<file path="config.mk">
export PLATFORM = asap7
export DESIGN_NAME = muldiv_unit_flat
export DESIGN_NICKNAME = d
export VERILOG_FILES = /design/src/rtl/muldiv_unit_pkg.sv /design/src/rtl/muldiv_unit_if.sv /design/src/rtl/muldiv_cond_negate.sv /design/src/rtl/muldiv_unit.sv /design/src/flat_wrapper.sv
export SDC_FILE = /design/constraint.sdc
export NUM_CORES = 1
export LEC_CHECK = 0
export BUFFER_PORTS_ARGS = -buffer_cell BUFx2_ASAP7_75t_R
export CORE_ASPECT_RATIO = 1.5
export CORE_UTILIZATION = 50
export CORNER = BC
export CTS_BUF_LIST = BUFx4_ASAP7_75t_R
export DETAILED_ROUTE_END_ITERATION = 12
export PLACE_DENSITY = 0.82
export SETUP_SLACK_MARGIN = 40.0
export SLEW_MARGIN = 20
export SYNTH_ARGS = -nofsm -noshare
export SYNTH_HDL_FRONTEND = slang
export SYNTH_SLANG_ARGS = --single-unit
</file>
<file path="constraint.sdc">
# times in ps, capacitances in fF
create_clock -name clk -period 822 [get_ports clk]
set_input_delay 0 -clock clk [delete_from_list [all_inputs] [get_ports clk]]
set_output_delay 0 -clock clk [all_outputs]
set_load 0.5 [all_outputs]
</file>
<file path="src/rtl/muldiv_unit_pkg.sv">
// Shared op codes and FSM states for the iterative multiply/divide unit.
// Signed ops are enabled by defining MULDIV_SIGNED_EN.
package muldiv_unit_pkg;

  localparam logic [1:0] MD_MULTU = 2'b00;
  localparam logic [1:0] MD_MULT  = 2'b01;
  localparam logic [1:0] MD_DIVU  = 2'b10;
  localparam logic [1:0] MD_DIV   = 2'b11;

  typedef enum logic [1:0] {
    MD_IDLE,
    MD_MUL,
    MD_DIV_S,
    MD_FIXUP
  } md_state_e;

  function automatic logic md_is_div(input logic [1:0] op);
    return op[1];
  endfunction

endpackage

</file>
<file path="src/rtl/muldiv_unit_if.sv">
// Request/result bundle between the control path and the muldiv unit.
// Used with MULDIV_SIGNED_EN on or off; the bundle is identical.
interface muldiv_unit_if #(
  parameter int WIDTH = 32
);
  logic             start;
  logic [1:0]       op;
  logic [WIDTH-1:0] a;
  logic [WIDTH-1:0] b;
  logic             hi_we;
  logic             lo_we;
  logic [WIDTH-1:0] wdata;
  logic             busy;
  logic             done;
  logic             div_zero;
  logic [WIDTH-1:0] hi;
  logic [WIDTH-1:0] lo;

  modport master (
    output start, op, a, b, hi_we, lo_we, wdata,
    input  busy, done, div_zero, hi, lo
  );

  modport slave (
    input  start, op, a, b, hi_we, lo_we, wdata,
    output busy, done, div_zero, hi, lo
  );
endinterface

</file>
<file path="src/rtl/muldiv_cond_negate.sv">
// Conditional two's-complement negate, used for operand abs and result fixup.
// Only instantiated when MULDIV_SIGNED_EN is defined.
module muldiv_cond_negate #(
  parameter int W = 32
) (
  input  logic [W-1:0] in_i,
  input  logic         neg_i,
  output logic [W-1:0] out_o
);

  assign out_o = neg_i ? -in_i : in_i;

endmodule

</file>
<file path="src/rtl/muldiv_unit.sv">
// Radix-2 iterative mul/div with HI/LO registers: WIDTH iterations + fixup.
// Define MULDIV_SIGNED_EN to make op 01/11 signed.
module muldiv_unit
  import muldiv_unit_pkg::*;
#(
  parameter int WIDTH = 32
) (
  input logic clk,
  input logic reset,
  muldiv_unit_if.slave bus
);

  localparam int CW = $clog2(WIDTH) + 1;
  localparam logic [CW-1:0] LAST = CW'(WIDTH - 1);

  md_state_e          state_q, state_d;
  logic [CW-1:0]      cnt_q, cnt_d;
  logic [2*WIDTH-1:0] prod_q, prod_d;
  logic [WIDTH-1:0]   opnd_q, opnd_d;
  logic [WIDTH-1:0]   hi_q, hi_d;
  logic [WIDTH-1:0]   lo_q, lo_d;
  logic               isdiv_q, isdiv_d;
  logic               done_q, done_d;
  logic               dz_q, dz_d;

  logic [WIDTH-1:0]   a_abs, b_abs;
  logic [2*WIDTH-1:0] prod_fix;
  logic [WIDTH-1:0]   quo_fix, rem_fix;

  logic [WIDTH:0]     mul_sum;
  logic [WIDTH:0]     div_sh;
  logic [WIDTH:0]     div_dif;
  logic               div_ge;

`ifdef MULDIV_SIGNED_EN
  logic sa, sb;
  logic negq_q, negr_q;

  assign sa = bus.op[0] & bus.a[WIDTH-1];
  assign sb = bus.op[0] & bus.b[WIDTH-1];

  always_ff @(posedge clk) begin
    if (reset) begin
      negq_q <= 1'b0;
      negr_q <= 1'b0;
    end else if (state_q == MD_IDLE && bus.start) begin
      negq_q <= sa ^ sb;
      negr_q <= sa;
    end
  end

  muldiv_cond_negate #(.W(WIDTH)) u_abs_a (
    .in_i (bus.a),
    .neg_i(sa),
    .out_o(a_abs)
  );

  muldiv_cond_negate #(.W(WIDTH)) u_abs_b (
    .in_i (bus.b),
    .neg_i(sb),
    .out_o(b_abs)
  );

  muldiv_cond_negate #(.W(2*WIDTH)) u_fix_p (
    .in_i (prod_q),
    .neg_i(negq_q),
    .out_o(prod_fix)
  );

  muldiv_cond_negate #(.W(WIDTH)) u_fix_q (
    .in_i (prod_q[WIDTH-1:0]),
    .neg_i(negq_q),
    .out_o(quo_fix)
  );

  muldiv_cond_negate #(.W(WIDTH)) u_fix_r (
    .in_i (prod_q[2*WIDTH-1:WIDTH]),
    .neg_i(negr_q),
    .out_o(rem_fix)
  );
`else
  assign a_abs    = bus.a;
  assign b_abs    = bus.b;
  assign prod_fix = prod_q;
  assign quo_fix  = prod_q[WIDTH-1:0];
  assign rem_fix  = prod_q[2*WIDTH-1:WIDTH];
`endif

  // prod_q: mul = {partial, multiplier}; div = {remainder, dividend/quotient}
  assign mul_sum = {1'b0, prod_q[2*WIDTH-1:WIDTH]}
                 + {1'b0, opnd_q};
  assign div_sh  = {prod_q[2*WIDTH-1:WIDTH], prod_q[WIDTH-1]};
  assign div_ge  = div_sh >= {1'b0, opnd_q};
  assign div_dif = div_sh - {1'b0, opnd_q};

  always_comb begin
    state_d = state_q;
    cnt_d   = cnt_q;
    prod_d  = prod_q;
    opnd_d  = opnd_q;
    hi_d    = hi_q;
    lo_d    = lo_q;
    isdiv_d = isdiv_q;
    done_d  = 1'b0;
    dz_d    = dz_q;
    unique case (state_q)
      MD_IDLE: begin
        if (bus.start) begin
          isdiv_d = md_is_div(bus.op);
          cnt_d   = '0;
          if (md_is_div(bus.op)) begin
            opnd_d  = b_abs;
            prod_d  = {{WIDTH{1'b0}}, a_abs};
            state_d = MD_DIV_S;
          end else begin
            opnd_d  = a_abs;
            prod_d  = {{WIDTH{1'b0}}, b_abs};
            state_d = MD_MUL;
          end
        end else begin
          if (bus.hi_we) hi_d = bus.wdata;
          if (bus.lo_we) lo_d = bus.wdata;
        end
      end
      MD_MUL: begin
        if (prod_q[0]) begin
          prod_d = {mul_sum, prod_q[WIDTH-1:1]};
        end else begin
          prod_d = {1'b0, prod_q[2*WIDTH-1:1]};
        end
        cnt_d = cnt_q + CW'(1);
        if (cnt_q == LAST) state_d = MD_FIXUP;
      end
      MD_DIV_S: begin
        if (div_ge) begin
          prod_d = {div_dif[WIDTH-1:0], prod_q[WIDTH-2:0], 1'b1};
        end else begin
          prod_d = {div_sh[WIDTH-1:0], prod_q[WIDTH-2:0], 1'b0};
        end
        cnt_d = cnt_q + CW'(1);
        if (cnt_q == LAST) state_d = MD_FIXUP;
      end
      MD_FIXUP: begin
        done_d  = 1'b1;
        state_d = MD_IDLE;
        dz_d    = isdiv_q && (opnd_q == '0);
        if (isdiv_q) begin
          hi_d = rem_fix;
          lo_d = (opnd_q == '0) ? '1 : quo_fix;
        end else begin
          hi_d = prod_fix[2*WIDTH-1:WIDTH];
          lo_d = prod_fix[WIDTH-1:0];
        end
      end
      default: state_d = MD_IDLE;
    endcase
  end

  always_ff @(posedge clk) begin
    if (reset) begin
      state_q <= MD_IDLE;
      cnt_q   <= '0;
      prod_q  <= '0;
      opnd_q  <= '0;
      hi_q    <= '0;
      lo_q    <= '0;
      isdiv_q <= 1'b0;
      done_q  <= 1'b0;
      dz_q    <= 1'b0;
    end else begin
      state_q <= state_d;
      cnt_q   <= cnt_d;
      prod_q  <= prod_d;
      opnd_q  <= opnd_d;
      hi_q    <= hi_d;
      lo_q    <= lo_d;
      isdiv_q <= isdiv_d;
      done_q  <= done_d;
      dz_q    <= dz_d;
    end
  end

  assign bus.busy     = (state_q != MD_IDLE);
  assign bus.done     = done_q;
  assign bus.div_zero = dz_q;
  assign bus.hi       = hi_q;
  assign bus.lo       = lo_q;

endmodule

</file>
<file path="src/flat_wrapper.sv">
// flat-port wrapper written by rule: the top's interface ports become plain ports
module muldiv_unit_flat import muldiv_unit_pkg::*;
#(
  parameter int WIDTH = 32
)
  (clk, reset, bus_start, bus_op, bus_a, bus_b, bus_hi_we, bus_lo_we, bus_wdata, bus_busy, bus_done, bus_div_zero, bus_hi, bus_lo);
  muldiv_unit_if #(.WIDTH(WIDTH)) bus_i ();
  input logic clk;
  input logic reset;
  input wire logic [$bits(bus_i.start)-1:0] bus_start;
  input wire logic [$bits(bus_i.op)-1:0] bus_op;
  input wire logic [$bits(bus_i.a)-1:0] bus_a;
  input wire logic [$bits(bus_i.b)-1:0] bus_b;
  input wire logic [$bits(bus_i.hi_we)-1:0] bus_hi_we;
  input wire logic [$bits(bus_i.lo_we)-1:0] bus_lo_we;
  input wire logic [$bits(bus_i.wdata)-1:0] bus_wdata;
  output wire logic [$bits(bus_i.busy)-1:0] bus_busy;
  output wire logic [$bits(bus_i.done)-1:0] bus_done;
  output wire logic [$bits(bus_i.div_zero)-1:0] bus_div_zero;
  output wire logic [$bits(bus_i.hi)-1:0] bus_hi;
  output wire logic [$bits(bus_i.lo)-1:0] bus_lo;
  assign bus_i.start = bus_start;
  assign bus_i.op = bus_op;
  assign bus_i.a = bus_a;
  assign bus_i.b = bus_b;
  assign bus_i.hi_we = bus_hi_we;
  assign bus_i.lo_we = bus_lo_we;
  assign bus_i.wdata = bus_wdata;
  assign bus_busy = bus_i.busy;
  assign bus_done = bus_i.done;
  assign bus_div_zero = bus_i.div_zero;
  assign bus_hi = bus_i.hi;
  assign bus_lo = bus_i.lo;
  muldiv_unit #(.WIDTH(WIDTH)) u_core (.clk(clk), .reset(reset), .bus(bus_i));
endmodule
</file>
==> summary.txt, run 1 <==
Floorplanning
  • Die Y: 28.3 um
  • Site row count: 97
  • I/O Pins: 170
  • Initial Utilization: 50.3%
  • Die Area: 553 um2
  • Die W: 19.5 um
  • Floorplan core area: 458 um2

Synthesis
  • Top cell type by total area after synthesis: DFFHQNx1
  • Mapped Cells: 1934
  • Yosys top cell area share: 21.6%
  • Sequential-to-total area share from yosys stat: 21.6%
  • Top-count cell post-synth: INVx1
  • Mapped Area: 231 um2
  • Dominant synthesized flop cell: DFFHQNx1
  • Top cells by count, synth: INVx1, DFFHQNx1, NAND2x1
  • Yosys warnings: 1
  • Leading post-synthesis cells by cell area: DFFHQNx1, OA211x2, XNOR2x2
  • Post-synthesis register bit count: 171
  • Syn Area/Cell: 0.119 um2
  • Post-Syn Nets: 2039
  • Asr flop ratio synth: 0%
  • Distinct cells, synth: 45

GRT
  • Total track usage: 13.7%
  • Pin count of the biggest net entering global routing: 79
  • First-pass GRT wire length: 9.76 mm
  • GRT overflow: 0
  • Vias in the first global route: 18800

Routing
  • Iter 0 DRT Violations: 572
  • Remaining antenna violation count: 0
  • Vias: 20400
  • Pre-antenna DRT Iters: 6
  • WL final: 6.42 mm
  • Routed length per instance: 2.59 um
  • Drc violations: 0
  • Vias per cell: 8.25

STA
  • Final Hold Vio Count: 0
  • Rel. slew slack: 24.6%
  • Hold_ws: 2.96 ps
  • Worst Slack Setup Final: 384 ps
  • Peak Freq: 2280 MHz
  • Final setup fails: 0
  • Fin Setup TNS: 0 ps
  • Minimum clock period: 438 ps
  • RSZ-0062 raised after global routing: false
  • Final-report max-slew violation count: 0
  • Actual slew at the worst max-slew pin: 241 ps
  • Post-route clock skew: 6.34 ps
  • Final worst path period share: 53.3%

Clock network
  • CTS sink count: 171
  • Setup bufs post-CTS: 0
  • Worst-path clk slew: 24 ps
  • H-tree depth: 4
  • Post_cts resized: 0
  • Worst-skew pair later-pin latency: 62 ps
  • Clock tree root driver cell: BUFx4
  • CTS tree: done
  • CTS Hold Bufs: 320
  • TritonCTS buffer count: 17
  • Clock Path Buffers: 2

Worst setup path
  • Worst EP required: 882 ps
  • Worst Setup End Kind: register
  • Worst Setup Start Kind: register
  • Crit path max fanout: 30
  • Crit path DAT: 498 ps
  • Setup CP Type: reg2reg

Place
  • Pre-CTS setup slack: 393 ps
  • RD Place Congestion: 0.650
  • Dpl hpwl: 4.26 mm
  • DP Cell Count: 2127
  • I/O Buffers: 168

Cells and area
  • Net count, final: 2377
  • Antenna cell count: 0
  • Final Non-Filler Cells: 2478
  • Core Util, Final: 57.3%
  • Fill count: 1941
  • Layout cell share with drive strength beyond 1: 48.5%
  • Synth-to-Final Area Change: 13.9%

Hold path
  • Worst min path class: in2reg

Run
  • Maxcap violations: 0

Pwr
  • Power per cell area: 4830 mW/mm2
  • Leakage power: 0.166 uW
  • Worst VDD drop: 0.00169 V

Status
  • Status: finished, final reports clean
[report_power, final]
| part | switching, uW | internal (uW) | total, uW |
|---|---|---|---|
| Sequential | 71.3 | 358 | 429 |
| Clock | 134 | 63.0 | 197 |
| Combinational | 298 | 344 | 642 |
[sequential cells by signal, indices dropped and copies added, names as in the netlist, 2 cells and up]
signal,cells
u_core.bus.hi,32
u_core.bus.lo,32
u_core.cnt_q,6
u_core.opnd_q,32
u_core.prod_fix,64
u_core.state_q,2
[critical path: stages, from the launching register on]
cell	delay [ps]
DFFHQNx1	80
XNOR2x2	36
AND4x1	31
AND3x1	21
AND4x1	27
AOI211x1	13
OAI21x1	54
NOR2x2	73
OR3x1	35
AO33x2	29
OA21x2	17
[path summary, 6_finish.rpt]
| path | start | to | slack (ps) | depth (start not counted) |
|---|---|---|---|---|
| max | u_core.opnd_q[27] | u_core.prod_fix[43] | 384 | 10 |
| min | bus_a[17] | u_core.prod_fix[17] | 3 | 7 |
| max reg2reg | u_core.opnd_q[27] | u_core.prod_fix[43] | 384 | 10 |
| min reg2reg | u_core.cnt_q[2] | u_core.cnt_q[2] | 50 | 2 |
[area by class of cell]
| cell class | instances | area, um2 | area share [%] |
|---|---|---|---|
| clock buffers | 17 | 1.74 | 0.660 |
| clock inverters | 14 | 2.22 | 0.844 |
| inverters | 237 | 10.4 | 3.97 |
| multi-input cells | 1347 | 156 | 59.5 |
| flip-flops and latches | 171 | 49.9 | 19.0 |
| well taps | 194 | 5.66 | 2.15 |
| repair buffers | 498 | 36.5 | 13.9 |
[kinds of logic (layout without fill, tap and decap cells)]
logic type	Yosys count	after routing	share of synthesized area [%]
xor gates and xnor gates	128	128	8.94
DFF	171	171	21.6
and+or+nand+nor	513	513	20.5
buffers and inverters	416	766	10.6
AOI/OAI and AO/OA	662	662	35.8
adders and majority gates	44	44	2.57
[per-stage QoR]
step           power [uW]  cell area [um2]
2_1_floorplan         963              231
3_3_place_gp         1020              235
3_5_place_dp         1030              235
4_1_cts              1250              263
5_1_grt              1290              263
6_report             1270              263
[per-layer routing]
layer | routed length, um | part of all wire, % | global-route usage [%] | up-vias
M6 | 2 | 0.031 | 0 | 6
M2 | 1920 | 30 | 26.9 | 10900
M1 | - | - | - | 7503
M4 | 737 | 11 | 2.60 | 268
M5 | 291 | 4.5 | 4.52 | 10
M3 | 3460 | 54 | 31.6 | 1780
M7 | 9 | 0.14 | 0.121 | -
[cell usage in the layout (no fill, tap or decap), types with 83 or more instances in the layout]
cell type  Yosys  final
DFFHQNx1     171    171
AO21x1       118    118
AND2x2        91     91
INVx1        235    235
AO221x1       84     84
BUFx2        152    486
OA21x2        83     83
NAND2x1      161    161
OA211x2      141    141
XNOR2x2       98     98
No activity file was read; power rests on OpenSTA's default activity.
==> inputs of run 2 (changes only) <==
Settings changed: PLACE_DENSITY 0.82 to 0.85.
Clock period 822 ps to 377 ps, I/O delays scaled along.
==> run 2 against run 1 <==
The run now ends with hold timing unresolved. Die area stayed put. Fmax rose by 31%. Design area rose by 3.4%. Flip-flop and latch count is the same. Largest cell class unchanged.
==> summary.txt, run 2 (same netlist as run 1, synthesis figures left out) <==
GRT
  • Pin count of the biggest net entering global routing: 135
  • Total track usage: 14.6%
  • First-pass GRT wire length: 10.4 mm
  • GRT overflow: 0
  • Vias in the first global route: 19600

Cells and area
  • Core Util, Final: 59.3%
  • Net count, final: 2456
  • Most common cell after layout, fill and taps aside: BUFx2
  • Max FFs per register: 64
  • Layout cell share with drive strength beyond 1: 50.5%
  • Antenna cell count: 0
  • Commonest cells after routing, fill and taps aside: BUFx2, INVx1, DFFHQNx1
  • Synth-to-Final Area Change: 17.8%

STA
  • Final setup fails: 0
  • Minimum clock period: 336 ps
  • Final Hold Vio Count: 2
  • Hold_ws: -2.85 ps
  • Final-report max-slew violation count: 0
  • Fin Setup TNS: 0 ps
  • Final worst path period share: 89.0%
  • Peak Freq: 2980 MHz
  • Post-route clock skew: 6.11 ps
  • Rel. slew slack: 26.6%
  • Actual slew at the worst max-slew pin: 235 ps
  • RSZ-0062 raised after global routing: true

Routing
  • M3 Routed Length: 3.62 mm
  • Drc violations: 0
  • Vias per cell: 8.41
  • Remaining antenna violation count: 0
  • Iter 0 DRT Violations: 660
  • Pre-antenna DRT Iters: 4
  • WL final: 6.89 mm
  • Vias: 21500
  • M2 Wirelength: 1.91 mm
  • M4 Wirelength: 960 um
  • Routed length per instance: 2.69 um

Clock network
  • H-tree depth: 4
  • Clock tree root driver cell: BUFx4
  • Clock Path Buffers: 2
  • CTS tree: done
  • TritonCTS buffer count: 17
  • CTS sink count: 171
  • Worst-path clk slew: 26 ps
  • Worst-skew pair later-pin latency: 64 ps

Place
  • RD Place Congestion: 0.710
  • I/O Buffers: 168
  • Dpl hpwl: 4.62 mm

Worst setup path
  • Worst EP required: 432 ps
  • Worst Setup Start Kind: register
  • Crit path max fanout: 6
  • Crit path DAT: 391 ps
  • Worst Setup End Kind: register
  • Setup CP Type: reg2reg

Floorplanning
  • Site row count: 97
  • Die W: 19.5 um
  • Die Y: 28.3 um
  • Floorplan core area: 458 um2
  • Die Area: 553 um2
  • I/O Pins: 170
  • Initial Utilization: 50.3%

Hold path
  • Worst min path class: in2reg

Status
  • Violated checks: hold timing
  • Status: complete, but fails checks

Pwr
  • Leakage power: 0.176 uW
  • Power per cell area: 10600 mW/mm2
  • Worst VDD drop: 0.00336 V
  • Final Power: 2890 uW

Run
  • Maxcap violations: 0
==> run 2: cell count changes in the layout (fill, tap and decap cells not counted), moves of 2 or more <==
| cell | change |
|---|---|
| BUFx2 | -10 |
| BUFx3 | +81 |
| BUFx6f | +8 |
| DFFHQNx1 | -7 |
| DFFHQNx2 | +7 |
| INVx3 | -2 |
| INVx4 | -3 |
| INVx6 | +2 |
==> run 2: where the power goes <==
group          internal [uW]  switching, uW  total, uW
clock                    150            322        472
sequential               781           69.2        851
combinational            798            770       1570
total                   1730           1160       2890
==> run 2: final cells by class <==
cell class                      instances  area (um2)
Tap cell                              194        5.66
Fill cell                            1804         187
Timing Repair Buffer                  577        44.1
Clock buffer                           17        1.74
Clock inverter                         15        3.43
Sequential cell                       171        50.0
Multi-Input combinational cell       1347         156
Inverter                              237        10.4
==> run 2: stage by stage <==
| stage | hold WS [ps] | cells | cell area, um2 | setup WS [ps] |
|---|---|---|---|---|
| after floorplan | 18.2 | 1934 | 231 | 53.9 |
| after global placement | 32.7 | 2207 | 243 | 27.6 |
| after detailed placement | 33.0 | 2207 | 243 | 24.5 |
| after CTS | 0.0988 | 2554 | 271 | 40.6 |
| after global routing | 0.260 | 2558 | 272 | 38.4 |
| final | -2.85 | 2558 | 272 | 41.3 |
==> run 2: worst max-delay path, stage by stage, from the launching register on <==
cell	delay, ps
DFFHQNx2	52
INVx2	16
FAx1	28
MAJx2	24
MAJx2	22
OA21x2	21
NOR3x1	18
OAI21x1	26
AO211x2	32
AND4x1	27
OR3x1	15
AND3x1	19
OA31x2	22
==> run 2: worst paths after layout <==
| check | from | end | slack [ps] | cells past startpoint |
|---|---|---|---|---|
| worst max-delay path | u_core.prod_fix[33] | u_core.prod_fix[59] | 41 | 12 |
| worst min-delay path | reset | u_core.bus.hi[17] | -3 | 3 |
| worst max register to register | u_core.prod_fix[33] | u_core.prod_fix[59] | 41 | 12 |
| worst min register to register | u_core.cnt_q[2] | u_core.cnt_q[2] | 52 | 2 |
==> run 2: layer usage <==
layer	vias to the layer above	share of wire, %	global-route usage, %
M7	-	0.16	0.202
M6	6	0.029	0.0337
M5	7	5.6	5.41
M4	352	14	2.79
M3	2243	53	33.2
M2	11200	28	28.9
M1	7664	-	-
==> run 2: timing repair <==
action,in CTS,in global routing
gates resized for setup,3,5
endpoints found under the setup margin,18,13
pin swaps,1,2
endpoints found under the hold margin,131,0
setup buffers,5,4
hold buffers,310,0
==> inputs of run 3 (changes only) <==
Settings changed: SYNTH_HIERARCHICAL set to 1, SYNTH_MINIMUM_KEEP_SIZE set to 0.
==> run 3 against run 2 <==
The flow finishes with violations (slew limit, setup timing). Largest power group unchanged. Flip-flop and latch count unchanged. Worst setup slack got worse by 52 ps. Global-route usage decreased by 0.29 points. Worst hold slack improved by 5.9 ps. First-iteration DRC count decreased by 0.91%. Critical endpoint is now u_core/cnt_q[5]. Design area decreased by 4.0%. Combinational power decreased by 7%. Sequential power increased by 3.5%.
==> summary.txt, run 3 <==
Synthesis
  • Yosys warnings: 33
  • Mapped Cells: 1862
  • Dominant synthesized flop cell: DFFHQNx1
  • Asr flop ratio synth: 0%
  • Top-count cell post-synth: INVx1
  • Syn Area/Cell: 0.120 um2
  • Top cells by count, synth: INVx1, OA211x2, DFFHQNx1
  • Leading post-synthesis cells by cell area: DFFHQNx1, OA211x2, XNOR2x2
  • Top cell type by total area after synthesis: DFFHQNx1
  • Yosys top cell area share: 22.3%
  • Post-synthesis register bit count: 171
  • Distinct cells, synth: 46
  • Post-Syn Nets: 1967
  • Mapped Area: 223 um2
  • Sequential-to-total area share from yosys stat: 22.3%

STA
  • Actual slew at the worst max-slew pin: 352 ps
  • Post-route clock skew: 5.42 ps
  • Final Hold Vio Count: 0
  • Rel. slew slack: -10.0%
  • RSZ-0062 raised after global routing: true
  • Final setup fails: 6
  • Minimum clock period: 388 ps
  • Final-report max-slew violation count: 27
  • Peak Freq: 2580 MHz
  • Worst Slack Setup Final: -10.9 ps
  • Final worst path period share: 103%

Status
  • Violated checks: slew limit, setup timing
  • Status: complete, but fails checks

GRT
  • Total track usage: 14.3%
  • GRT overflow: 0
  • First-pass GRT wire length: 9.79 mm
  • Pin count of the biggest net entering global routing: 98
  • Vias in the first global route: 18800

Cells and area
  • Max FFs per register: 64
  • Multi-input gate area: 149 um2
  • Fill count: 1766
  • Net count, final: 2350
  • Post-route design area: 261 um2
  • Core Util, Final: 59.2%
  • Register area: 50.1 um2
  • Synth-to-Final Area Change: 16.9%
  • Commonest cells after routing, fill and taps aside: BUFx2, INVx1, OA211x2
  • Most common cell after layout, fill and taps aside: BUFx2
  • Layout cell share with drive strength beyond 1: 55.8%
  • Antenna cell count: 0

Clock network
  • Worst-skew pair later-pin latency: 61 ps
  • TritonCTS buffer count: 17
  • Worst-path clk slew: 26 ps
  • CTS sink count: 171
  • Clock Path Buffers: 2
  • H-tree depth: 4
  • CTS tree: done
  • Clock tree root driver cell: BUFx4

Routing
  • Routed length per instance: 2.68 um
  • Pre-antenna DRT Iters: 7
  • Iter 0 DRT Violations: 654
  • WL final: 6.56 mm
  • Drc violations: 0
  • Vias per cell: 8.32
  • Remaining antenna violation count: 0
  • Vias: 20400

Pwr
  • Leakage power: 0.175 uW
  • Worst VDD drop: 0.00325 V
  • Power per cell area: 10800 mW/mm2

Floorplanning
  • Die Area: 537 um2
  • Initial Utilization: 50.7%
  • Site row count: 95
  • Die Y: 27.9 um
  • Die W: 19.3 um
  • Floorplan core area: 440 um2
  • I/O Pins: 170

Worst setup path
  • Worst Setup End Kind: register
  • Worst path cell trace: BUFx6f, OR2x2, BUFx6f, AND2x6, OA21x2, NOR2x1, OA21x2
  • Worst EP required: 433 ps
  • Slowest library cell on the worst path: AND2x6
  • Slowest Stage Delay on Critical Path: 83 ps
  • CP top delay family: simple AND/OR/NAND/NOR gates
  • Setup CP Type: reg2reg
  • Crit path max fanout: 97
  • Buf/Inv on CP: 2
  • Worst Setup Start Kind: register
  • Crit path DAT: 444 ps

Run
  • Maxcap violations: 0

Place
  • I/O Buffers: 168
  • Dpl hpwl: 4.33 mm
  • RD Place Congestion: 0.620
  • Post-DP Area: 233 um2

Hold path
  • Worst min path class: in2reg
## run 3: cell count changes after synthesis, moves of 31 or more
cell and delta:
AND2x2 +33, AOI211x1 -31, NAND2x1 -53, NOR2x1 -36
OA211x2 +39, OAI21x1 -32, OR2x2 +32
## run 3: path summary, 6_finish.rpt
kind	from	endpoint	slack, ps	cells past startpoint
worst max register to register	u_core/state_q[0]	u_core/cnt_q[5]	-11	7
worst min-delay path	bus_start	u_core/state_q[1]	3	6
worst min register to register	u_core/bus.hi[8]	u_core/bus.hi[8]	41	1
worst max-delay path	u_core/state_q[0]	u_core/cnt_q[5]	-11	7
## run 3: power by group
part           switching (uW)  internal, uW  total [uW]
Sequential               99.3           781         881
Combinational             647           811        1460
Clock                     322           150         472
Total                    1070          1740        2810
## run 3: tightest hold or removal path: stages
cell and delay (ps):
BUFx2 10, BUFx2 15, BUFx2 14, AO21x1 13
AO32x1 13, AND2x2 13
## run 3: routing by layer
layer	wire length, um	GRT usage (%)	up-vias
M7	0	0	-
M6	0	0	0
M5	353	5.30	2
M4	882	3.64	324
M3	3530	32.8	2086
M2	1800	27.3	10700
M1	-	-	7219
## run 3: timing repair
action	CTS	global route
setup endpoints to repair	81	50
hold buffers	263	3
setup buffers	17	16
endpoints found under the hold margin	111	18
resized for setup	17	14
pin swaps	5	22
cloned	0	2
## run 3: kinds of logic (layout without fill, tap and decap cells)
logic type                 after synthesis  count (layout)  share of synthesized area, %
AOI/OAI and AO/OA                      612             612                          33.5
DFF                                    171             171                          22.3
adders and majority gates               44              44                          2.65
and+or+nand+nor                        460             461                          18.5
buffers and inverters                  414             809                          11.2
xor gates and xnor gates               161             161                          11.8
## run 3: stage by stage
step	TNS [ps]	hold slack [ps]	cells	total power (uW)	worst slack (ps)
after detailed placement	0	32.6	2115	2210	21.6
after CTS	0	0.00985	2427	2740	25.5
final	-35.3	3.07	2448	2810	-10.9
after global routing	0	0.0327	2448	2860	19.0
after floorplan	0	16.2	1862	2050	31.5
after global placement	0	32.6	2115	2200	23.2
## run 3: final cells by class
type | instances | area share (%)
multi-input cells | 1278 | 57.0
inverters | 240 | 4.07
well taps | 190 | 2.12
clock inverters | 15 | 1.07
repair buffers | 537 | 15.8
clock buffers | 17 | 0.665
flip-flops and latches | 171 | 19.2
